[src/rtl/uart_tx_ctrl.sv]
// uart_tx_ctrl: UART frame sequencer that drives an external serializer and a registered TX line.
// Define UART_TX_TWO_STOP_EN to send two stop bits per frame.
module uart_tx_ctrl #(
    parameter int DATA_WIDTH = 8
) (
    input  logic                  CLK,
    input  logic                  RST,
    input  logic [DATA_WIDTH-1:0] P_DATA,
    input  logic                  Data_Valid,
    input  logic                  PAR_EN,
    input  logic                  PAR_TYP,
    input  logic                  ser_done,
    input  logic                  ser_data,
    output logic                  ser_en,
    output logic                  TX_OUT,
    output logic                  Busy
);
`ifdef UART_TX_TWO_STOP_EN
    typedef enum logic [2:0] {IDLE, START, DATA, PARITY, STOP, STOP2} state_t;
`else
    typedef enum logic [2:0] {IDLE, START, DATA, PARITY, STOP} state_t;
`endif
    state_t state, next;
    logic par_reg, par_en_r, line, accept;
    // A word is taken from IDLE or from the final stop bit, giving gapless back-to-back frames
`ifdef UART_TX_TWO_STOP_EN
    assign accept = Data_Valid && (state == IDLE || state == STOP2);
`else
    assign accept = Data_Valid && (state == IDLE || state == STOP);
`endif
    always_ff @(posedge CLK) begin
        if (!RST)
            state <= IDLE;
        else
            state <= next;
    end
    always_comb begin
        next = state;
        case (state)
            IDLE:    next = accept ? START : IDLE;
            START:   next = DATA;
            DATA:    next = ser_done ? (par_en_r ? PARITY : STOP) : DATA;
            PARITY:  next = STOP;
`ifdef UART_TX_TWO_STOP_EN
            STOP:    next = STOP2;
            STOP2:   next = accept ? START : IDLE;
`else
            STOP:    next = accept ? START : IDLE;
`endif
            default: next = IDLE;
        endcase
    end
    always_comb begin
        ser_en = state == START || (state == DATA && !ser_done);
        line   = state == START  ? 1'b0 :
                 state == DATA   ? ser_data :
                 state == PARITY ? par_reg : 1'b1;
    end
    always_ff @(posedge CLK) begin
        if (!RST) begin
            TX_OUT   <= 1'b1;
            Busy     <= 1'b0;
            par_reg  <= 1'b0;
            par_en_r <= 1'b0;
        end else begin
            TX_OUT <= line;
            Busy   <= state != IDLE;
            if (accept) begin
                par_reg  <= ^P_DATA ^ PAR_TYP;
                par_en_r <= PAR_EN;
            end
        end
    end
endmodule

[config.mk]
export PLATFORM = ihp-sg13g2
export DESIGN_NAME = uart_tx_ctrl
export DESIGN_NICKNAME = d
export VERILOG_FILES = /design/src/rtl/uart_tx_ctrl.sv
export SDC_FILE = /design/constraint.sdc
export NUM_CORES = 1
export LEC_CHECK = 0
export BUFFER_PORTS_ARGS = -buffer_cell sg13g2_buf_2
export CORE_AREA = 22 22 85 88
export DETAILED_ROUTE_END_ITERATION = 8
export DIE_AREA = 0 0 107 110
export GPL_TIMING_DRIVEN = 0
export SKIP_LAST_GASP = 1
export SLEW_MARGIN = 20
export SYNTH_ARGS = -nofsm -noshare
export SYNTH_HDL_FRONTEND = slang
export SYNTH_SLANG_ARGS = --single-unit
[constraint.sdc]
create_clock -name CLK -period 2.45 [get_ports CLK]
set_clock_uncertainty 0.1 [all_clocks]
set_input_delay 0.245 -clock CLK [delete_from_list [all_inputs] [get_ports CLK]]
set_output_delay 0.245 -clock CLK [all_outputs]
set_load 0.02 [all_outputs]
==> summary.md, run 1 <==
| Metric | Value |
|---|---|
| Pre-antenna DRT Iters | `3` |
| Fin. Hold Viols | `0` |
| Crit path buf inv count | `1` |
| RSZ-0062 raised after global routing | `no` |
| Sum of negative setup slack | `0 ns` |
| Seq/Total Area, Yosys | `0.4632` |
| Crit path kind | `register to output port` |
| Synth area leaders | `dfrbpq_1 46%, xnor2_1 12%, a21oi_1 6.1%` |
| Pins Over Slew Limit | `0` |
| Port bufs | `17` |
| RePlAce Congestion | `0.5577` |
| DP HPWL | `1254 um` |
| Nets | `90` |
| Number of flip-flops in the largest register | `3` |
| Initial antenna violation count | `0` |
| Commonest cells after routing, fill and taps aside | `20 x buf_2, 7 x dfrbpq_1, 7 x tiehi, 6 x xnor2_1` |
| Max VDD drop | `1.624 mV` |
| Max-fanout violation count | `0` |
| Metal3 wire len | `811 um` |
| Clk slew on worst S/H paths | `0.04 ns` |
| Worst Hold Class | `input pin to register` |
| Slew @ Worst Pin | `0.1228 ns` |
| Cells after Synth | `47` |
| Overall power | `0.2591 mW` |
| Share of cells above drive strength 1 | `0.3108` |
| Cts repair resizes | `0` |
| CTS tree | `built` |
| Fmax | `850.9 MHz` |
| Grt ovf | `0` |
| Required @ worst endpoint | `2.11 ns` |
| Crit path max-delay family | `simple AND/OR/NAND/NOR gates` |
| Final setup violation count | `0` |
| Yosys warning count | `1` |
| Dominant cell type by area after synthesis | `dfrbpq_1` |
| Tapcells | `0` |
| Relative slew margins | `0.9510` |
| Syn avg cell area | `15.75 um^2` |
| ANT cells | `0` |
| Io pins | `18` |
| # hold bufs at CTS | `0` |
| Largest stage delay on the critical path | `0.23 ns` |
| Metal4 Wirelength | `0 um` |
| Highest-delay cell along the critical path | `dfrbpq_1` |
| P per Cell Area | `267.0 mW/mm^2` |
| Max Root-Sink Buffers | `2` |
| Status | `complete, no violations` |
| Wl on Metal2 | `645 um` |
| Starting Density | `0.1832` |
| P&R area growth vs syn | `31.13%` |
| CTS Root Cell | `buf_2` |
| First-pass GRT wire length | `2383 um` |
| H-tree depth | `1` |
| Total wire length | `1456 um` |
| Core footprint | `0.004041 mm^2` |
| Die height | `110 um` |
| CP endpoint kind | `output port` |
| Via count | `347` |
| Yosys top cell area share | `0.4632` |
| Setup bufs post-CTS | `0` |
| Filler Cell Count | `300` |
| Wire length per cell | `19.68 um` |
| Register with the most flip-flops | `state` |
| Vias in the first global route | `378` |
| Tmin final | `1.175 ns` |
| Count of cell types in the netlist | `18` |
| Post-DRT Antenna Nets | `0` |
| Via-to-Cell Ratio | `4.689` |
| TritonCTS buffer count | `3` |
| Netlist Area Pre-Place | `740.3 um^2` |
| Placed Area | `938.0 um^2` |
| Initial DRC Count | `23` |
| Leakage | `193.7 nW` |
| Die width | `107 um` |
| Site row count | `17` |
| Critical Path AT | `0.83 ns` |
| Die area | `0.01177 mm^2` |
| Worst setup SP type | `register` |
| Total of max-cap violations | `0` |
| # clock sinks | `7` |
| Final period util | `0.4797` |
| Critical path cell sequence | `nand2b_1, or2_1, a21oi_1, buf_2` |
| Clock latency on the worst-skew pair | `0.15 ns` |
| GRT Overall Usage | `0.01977` |
| Final Instance Area | `970.7 um^2` |
| DRC viols | `0` |
| Most common cell after layout, fill and taps aside | `buf_2` |
| Crit-path max FO | `6` |
| Yosys reg bits | `7` |
| Largest net degree at the start of global routing | `7` |
==> metrics by stage <==
step | util | setup WS (ns) | hold slack [ns] | instances
CTS | 0.2402 | 1.268 | 0.1604 | 74
finish | 0.2402 | 1.275 | 0.1683 | 74
global placement | 0.2322 | 1.387 | 0.1827 | 70
detailed placement | 0.2322 | 1.372 | 0.1904 | 70
floorplan | - | 1.477 | 0.1707 | 53
global route | 0.2402 | 1.208 | 0.1731 | 74
==> where the power goes <==
group	switching (mW)	internal (mW)	total, mW
clock	0.0254	0.0254	0.0509
sequential	0.00326	0.163	0.166
combinational	0.0197	0.0226	0.0423
total	0.0483	0.211	0.259
==> tightest hold or removal path: stages <==
cell and delay (ns):
buf_2 0.06, nand3_1 0.03, a21oi_1 0.05
==> logic make-up (layout without fill, tap and decap cells) <==
| kind of cell | Yosys count | after routing | synth area share |
|---|---|---|---|
| and+or+nand+nor | 20 | 20 | 0.2500 |
| AOI/OAI and AO/OA | 7 | 7 | 0.08578 |
| xor gates and xnor gates | 7 | 7 | 0.1373 |
| DFF | 7 | 7 | 0.4632 |
| buffers and inverters | 4 | 25 | 0.02941 |
| other | 1 | 7 | 0.009804 |
| muxes | 1 | 1 | 0.02451 |
==> final cells by class <==
type                            count  area, um^2  area share
Timing Repair Buffer               17       154.2      0.1589
Multi-Input combinational cell     35       368.3      0.3794
Sequential cell                     7       342.9      0.3533
Inverter                            4       21.77     0.02243
Clock buffer                        3       27.22     0.02804
Tie cell                            7       50.80     0.05234
Clock inverter                      1       5.443    0.005607
==> routing by layer <==
metal   GRT usage  share of wire  vias up
Metal5          0              0        -
Metal4          0              0        0
Metal3    0.03949           0.56        0
Metal2    0.03922           0.44      141
Metal1          -              -      206
==> synth_stat cells <==
cell and number:
xnor2_1 6, o21ai_1 2, nor2_2 1, inv_1 4
nor2b_1 1, nand2b_1 5, nand2_1 5, mux2_1 1
tiehi 1, dfrbpq_1 7, nand2_2 1, nand3_1 2
nand4_1 2, or3_2 1, nor3_1 1, xor2_1 1
a21oi_1 5, or2_1 1
==> worst paths after layout <==
| path | from | end | slack (ns) | depth (start not counted) |
|---|---|---|---|---|
| setup / recovery | state[0] | ser_en | 1.27 | 4 |
| hold / removal | PAR_EN | par_en_r | 0.17 | 3 |
| setup reg to reg | state[0] | par_reg | 1.44 | 5 |
| hold reg to reg | par_reg | par_reg | 0.20 | 2 |
No activity file was read; power rests on OpenSTA's default activity.
==> inputs of run 2 (changes only) <==
clock period = 1.1 ns   (was 2.45 ns; I/O delays follow)
==> run 2 against run 1 <==
  * Clock power increased by 120%
  * First-iteration DRC count unchanged
  * Largest cell class unchanged
  * Sequential power increased by 120%
  * Clock-buffer cell count stayed put
  * Die area did not move
  * Worst setup slack worse by 1.2 ns
  * Via count is the same
  * Core utilization hardly changed
==> summary.md, run 2 (same netlist as run 1, synthesis figures left out) <==
| Metric | Value |
|---|---|
| Largest net degree at the start of global routing | `7 (unchanged)` |
| Highest-delay cell along the critical path | `dfrbpq_2` |
| Share of cells above drive strength 1 | `0.3243 (+0.01351)` |
| Die height | `110 um (unchanged)` |
| Fraction of power spent switching nets | `0.1864 (about the same)` |
| Area occupied by registers | `344.7 um^2 (+0.53%)` |
| Sum of negative setup slack | `0 ns (unchanged)` |
| # clock sinks | `7 (unchanged)` |
| Metal4 Use GR | `0 (unchanged)` |
| Metal2 Use GR | `0.03922 (unchanged)` |
| Clk slew on worst S/H paths | `0.04 ns (about the same)` |
| Clk pwr share | `0.196 (about the same)` |
| Fmax | `990.4 MHz` |
| CP endpoint kind | `output port` |
| Fin. Hold Viols | `0 (unchanged)` |
| CTS Root Cell | `buf_2` |
| DRC viols | `0 (unchanged)` |
| Critical Path AT | `0.80 ns (-0.03 ns)` |
| Crit-path max FO | `6 (unchanged)` |
| Required @ worst endpoint | `0.89 ns (-1.22 ns)` |
| Slew @ Worst Pin | `0.1033 ns (-0.01949 ns)` |
| Combinational fraction of design power | `0.163 (about the same)` |
| Tmin final | `1.010 ns` |
| Post-DRT Antenna Nets | `0 (unchanged)` |
| Sequential share of power | `0.641 (about the same)` |
| Vias in the first global route | `378 (unchanged)` |
| Tapcells | `0 (unchanged)` |
| Worst Hold Class | `input pin to register` |
| Grt ovf | `0 (unchanged)` |
| Via count | `347 (unchanged)` |
| Most common cell after layout, fill and taps aside | `buf_2` |
| Layout Utilization | `0.2407 (+0.0004500)` |
| Pre-antenna DRT Iters | `3 (unchanged)` |
| Starting Density | `0.1832 (unchanged)` |
| Port bufs | `17 (unchanged)` |
| H-tree depth | `1 (unchanged)` |
| Die width | `107 um (unchanged)` |
| Total net switching power | `0.1077 mW (+120%)` |
| Hold Slack | `0.03331 ns (-0.1350 ns)` |
| Number of flip-flops in the largest register | `3 (unchanged)` |
| Setup bufs post-CTS | `0 (unchanged)` |
| Clock latency on the worst-skew pair | `0.15 ns (about the same)` |
| Final setup violation count | `0 (unchanged)` |
| Max VDD drop | `3.619 mV (+120%)` |
| Initial antenna violation count | `0 (unchanged)` |
| Relative slew margins | `0.9588 (+0.007773)` |
| Leakage | `193.8 nW (about the same)` |
| Status | `complete, no violations` |
| Filler Cell Count | `299 (-0.33%)` |
| Cts repair resizes | `0 (unchanged)` |
| GRT Overall Usage | `0.01977 (unchanged)` |
| Max Root-Sink Buffers | `2 (unchanged)` |
| Register with the most flip-flops | `state` |
| Site row count | `17 (unchanged)` |
| Final period util | `0.9179` |
| Core footprint | `0.004041 mm^2 (unchanged)` |
| Commonest cells after routing, fill and taps aside | `20 x buf_2, 7 x tiehi, 6 x dfrbpq_1, 6 x xnor2_1` |
| RePlAce Congestion | `0.5577 (unchanged)` |
| DP HPWL | `1254 um (unchanged)` |
| TritonCTS buffer count | `3 (unchanged)` |
| Metal3 GRT Util | `0.03949 (unchanged)` |
| P&R area growth vs syn | `31.37%` |
| Io pins | `18 (unchanged)` |
| Int Pwr | `0.4699 mW (+120%)` |
| First-pass GRT wire length | `2383 um (unchanged)` |
| Critical path cell sequence | `nand2b_1, or2_1, a21oi_1, buf_2` |
| Die area | `0.01177 mm^2 (unchanged)` |
| Total of max-cap violations | `0 (unchanged)` |
| Largest stage delay on the critical path | `0.22 ns (about the same)` |
| ANT cells | `0 (unchanged)` |
| RSZ-0062 raised after global routing | `no` |
| Via-to-Cell Ratio | `4.689 (unchanged)` |
| # hold bufs at CTS | `0 (unchanged)` |
| Worst setup SP type | `register` |
| P per Cell Area | `594.1 mW/mm^2 (+120%)` |
| Total wire length | `1457 um (about the same)` |
| Pins Over Slew Limit | `0 (unchanged)` |
| Max-fanout violation count | `0 (unchanged)` |
| Initial DRC Count | `23 (unchanged)` |
| Area taken by multi-input logic gates | `368.3 um^2 (unchanged)` |
| Crit path kind | `register to output port` |
| Gr busiest metal | `Metal3` |
| Wire length per cell | `19.69 um (about the same)` |
| CTS tree | `built` |
| Overall power | `0.5778 mW (+120%)` |
| Nets | `90 (unchanged)` |
## run 2: cell count changes in the layout (fill, tap and decap cells not counted)
cell / change
dfrbpq_1: -1
dfrbpq_2: +1
## run 2: final timing paths
| path | start | end | slack (ns) | depth (start not counted) |
|---|---|---|---|---|
| setup / recovery | state[0] | ser_en | 0.09 | 4 |
| hold / removal | PAR_EN | par_en_r | 0.03 | 3 |
| setup reg to reg | state[1] | par_reg | 0.12 | 5 |
| hold reg to reg | par_reg | par_reg | 0.20 | 2 |
## run 2: final cells by class
type                    count  area share
clock buffers               3     0.02799
clock inverters             1    0.005597
inverters                   4     0.02239
multi-input cells          35      0.3787
flip-flops and latches      7      0.3545
tie cells                   7     0.05224
repair buffers             17      0.1586
## run 2: power groups by stage
| stage | registers [mW] | logic, mW | clock network [mW] |
|---|---|---|---|
| global route | 0.371 | 0.105 | 0.134 |
| CTS | 0.369 | 0.0949 | 0.118 |
| detailed placement | 0.374 | 0.0948 | 0 |
| global placement | 0.374 | 0.0926 | 0 |
| floorplan | 0.375 | 0.0585 | 0 |
| finish | 0.370 | 0.0942 | 0.113 |
## run 2: per-layer routing
metal   vias up  share of wire  wire, um
Metal4        0              0         0
Metal2      141           0.44       645
Metal1      206              -         -
Metal5        -              0         0
Metal3        0           0.56       811
## run 2: per-stage QoR
| stage | setup WS [ns] | cell area [um^2] | std cells |
|---|---|---|---|
| 2_1_floorplan | 0.1900 | 783.8 | 53 |
| 3_3_place_gp | 0.1230 | 938.0 | 70 |
| 3_5_place_dp | 0.1080 | 938.0 | 70 |
| 4_1_cts | 0.05259 | 970.7 | 74 |
| 5_1_grt | 0.02828 | 972.5 | 74 |
| 6_report | 0.09031 | 972.5 | 74 |
## run 2: critical path, delay by kind of cell, from the launching register on
| family | cells | cell delay, ns |
|---|---|---|
| buffers and inverters | 1 | 0.11 |
| AO/OA/AOI/OAI | 1 | 0.08 |
| flip-flops | 1 | 0.22 |
| AND/OR/NAND/NOR | 2 | 0.24 |
==> inputs of run 3 (changes only) <==
PLACE_DENSITY = 0.45   (was unset)
==> run 3 against run 2 <==
  * Die area did not move
  * Core utilization stayed put
  * Clock power rose by 4%
  * Hold slack lost 0.0088 ns
  * Fmax rose by 1.7%
  * Sequential power hardly changed
  * Combinational power is 0.8% lower
  * First-iteration DRC count fell by 17%
  * Wire length grew 0.34%
  * Non-clock buffer count did not move
  * Via count rose by 3.5%
  * Sequential share of layout area stayed put
  * Critical path type unchanged
==> summary.md, run 3 (same netlist as run 1, synthesis figures left out) <==
| Metric | Value |
|---|---|
| Status | `complete, no violations` |
| Site row count | `17 (unchanged)` |
| CTS tree | `built` |
| Fmax | `1008 MHz (+1.7%)` |
| Hold Slack | `0.02449 ns (-0.008819 ns)` |
| Via count | `359 (+3.5%)` |
| Initial DRC Count | `19 (-17%)` |
| Leakage | `191.8 nW (-1.0%)` |
| Vias in the first global route | `387 (+2.4%)` |
| Die area | `0.01177 mm^2 (unchanged)` |
| Combinational fraction of design power | `0.161 (-0.002)` |
| Initial antenna violation count | `0 (unchanged)` |
| Slew @ Worst Pin | `0.09850 ns (-0.004781 ns)` |
| Max Root-Sink Buffers | `2 (unchanged)` |
| Worst setup SP type | `register` |
| Port bufs | `17 (unchanged)` |
| Final setup margin | `0.1076 ns (+0.01727 ns)` |
| Io pins | `18 (unchanged)` |
| Highest-delay cell along the critical path | `dfrbpq_2` |
| Crit-path max FO | `6 (unchanged)` |
| # clock sinks | `7 (unchanged)` |
| CP endpoint kind | `output port` |
| H-tree depth | `1 (unchanged)` |
| Pins Over Slew Limit | `0 (unchanged)` |
| Relative slew margins | `0.9607 (+0.001907)` |
| GRT Overall Usage | `0.02022 (+0.0004493)` |
| Total of max-cap violations | `0 (unchanged)` |
| Max-fanout violation count | `0 (unchanged)` |
| RSZ-0062 raised after global routing | `no` |
| TritonCTS buffer count | `3 (unchanged)` |
| Clk pwr share | `0.202 (+0.006)` |
| DP HPWL | `1233 um (-1.7%)` |
| CTS Root Cell | `buf_2` |
| Largest net degree at the start of global routing | `7 (unchanged)` |
| Int Pwr | `0.4697 mW (about the same)` |
| Pre-CTS setup slack | `0.1179 ns (+0.009874 ns)` |
| Total net switching power | `0.1114 mW (+3.4%)` |
| Share of cells above drive strength 1 | `0.3243 (unchanged)` |
| Total wire length | `1462 um (+0.34%)` |
| Final Instance Area | `972.5 um^2 (unchanged)` |
| Nets | `90 (unchanged)` |
| Pre-antenna DRT Iters | `2 (-1)` |
| Core footprint | `0.004041 mm^2 (unchanged)` |
| Number of flip-flops in the largest register | `3 (unchanged)` |
| Sequential share of power | `0.637 (-0.004)` |
| Max VDD drop | `3.081 mV (-15%)` |
| Commonest cells after routing, fill and taps aside | `20 x buf_2, 7 x tiehi, 6 x dfrbpq_1, 6 x xnor2_1` |
| Die height | `110 um (unchanged)` |
| P&R area growth vs syn | `31.37% (unchanged)` |
| ANT cells | `0 (unchanged)` |
| Clock latency on the worst-skew pair | `0.15 ns (about the same)` |
| Post-DRT Antenna Nets | `0 (unchanged)` |
| Worst Hold Class | `input pin to register` |
| Clk slew on worst S/H paths | `0.05 ns (about the same)` |
| Die width | `107 um (unchanged)` |
| Grt ovf | `0 (unchanged)` |
| Sum of negative setup slack | `0 ns (unchanged)` |
| Tmin final | `0.9924 ns (-0.01727 ns)` |
| Critical Path AT | `0.78 ns (-0.02 ns)` |
| Crit path buf inv count | `1 (unchanged)` |
| Critical path cell sequence | `nand2b_1, or2_1, a21oi_1, buf_2` |
| RePlAce Congestion | `0.5499 (-1.4%)` |
| Fin. Hold Viols | `0 (unchanged)` |
| DRC viols | `0 (unchanged)` |
| Starting Density | `0.1832 (unchanged)` |
| Most common cell after layout, fill and taps aside | `buf_2` |
| Register with the most flip-flops | `state` |
| Crit path kind | `register to output port` |
| P per Cell Area | `597.7 mW/mm^2 (+0.61%)` |
| Final setup violation count | `0 (unchanged)` |
| Fraction of power spent switching nets | `0.1916 (+0.005238)` |
| Wire length per cell | `19.76 um (+0.34%)` |
| Crit path max-delay family | `simple AND/OR/NAND/NOR gates` |
| Placed Area | `938.0 um^2 (unchanged)` |
| Tapcells | `0 (unchanged)` |
| Final period util | `0.9022 (-0.01570)` |
| Reg-to-reg slack, setup | `0.13 ns (about the same)` |
| Required @ worst endpoint | `0.89 ns (about the same)` |
| Largest stage delay on the critical path | `0.22 ns (about the same)` |
| Via-to-Cell Ratio | `4.851 (+3.5%)` |
| First-pass GRT wire length | `2397 um (+0.59%)` |
==> run 3: cell counts in the layout (fill, tap and decap cells not counted) <==
No cell type changed its count.
==> run 3: what timing repair did <==
item                                    CTS  global route
setup buffers                             0             0
hold endpoints to repair                  0             0
hold buffers                              0             0
resized for setup                         0             1
endpoints found under the setup margin    0             1
==> run 3: worst register-to-register path: stages (launching register included) <==
cell and delay (ns):
dfrbpq_1 0.21, nor2_2 0.10, nand2_1 0.10, or3_2 0.19, mux2_1 0.12, nand2_2 0.03
==> run 3: layer usage <==
layer	track usage	part of all wire	vias up	routed length, um
Metal1	-	-	205	-
Metal5	0	0	-	0
Metal2	0.03840	0.39	152	573
Metal3	0.04172	0.60	2	881
Metal4	0	0.0048	0	7
==> run 3: power groups by stage <==
stage	sequential [mW]	combinational (mW)	clock, mW
2_1_floorplan	0.375	0.0585	0
3_3_place_gp	0.374	0.0934	0
3_5_place_dp	0.374	0.0938	0
4_1_cts	0.369	0.0940	0.124
5_1_grt	0.371	0.105	0.140
6_report	0.370	0.0934	0.118
==> run 3: through the flow <==
stage	total power [mW]	instances	util
floorplan	0.4334	53	-
global placement	0.4676	70	0.2322
detailed placement	0.4682	70	0.2322
CTS	0.5873	74	0.2402
global route	0.6158	74	0.2407
finish	0.5813	74	0.2407
==> run 3: path summary, 6_finish.rpt <==
check | depth (start not counted) | endpoint | start
setup / recovery | 4 | ser_en | state[0]
hold / removal | 3 | par_en_r | PAR_EN
setup reg to reg | 5 | par_reg | state[1]
hold reg to reg | 2 | par_reg | par_reg
==> run 3: layout make-up <==
cell class | instances | area, um^2
multi-input cells | 35 | 368.3
clock buffers | 3 | 27.22
repair buffers | 17 | 154.2
flip-flops and latches | 7 | 344.7
tie cells | 7 | 50.80
clock inverters | 1 | 5.443
fillers | 306 | 3068
inverters | 4 | 21.77
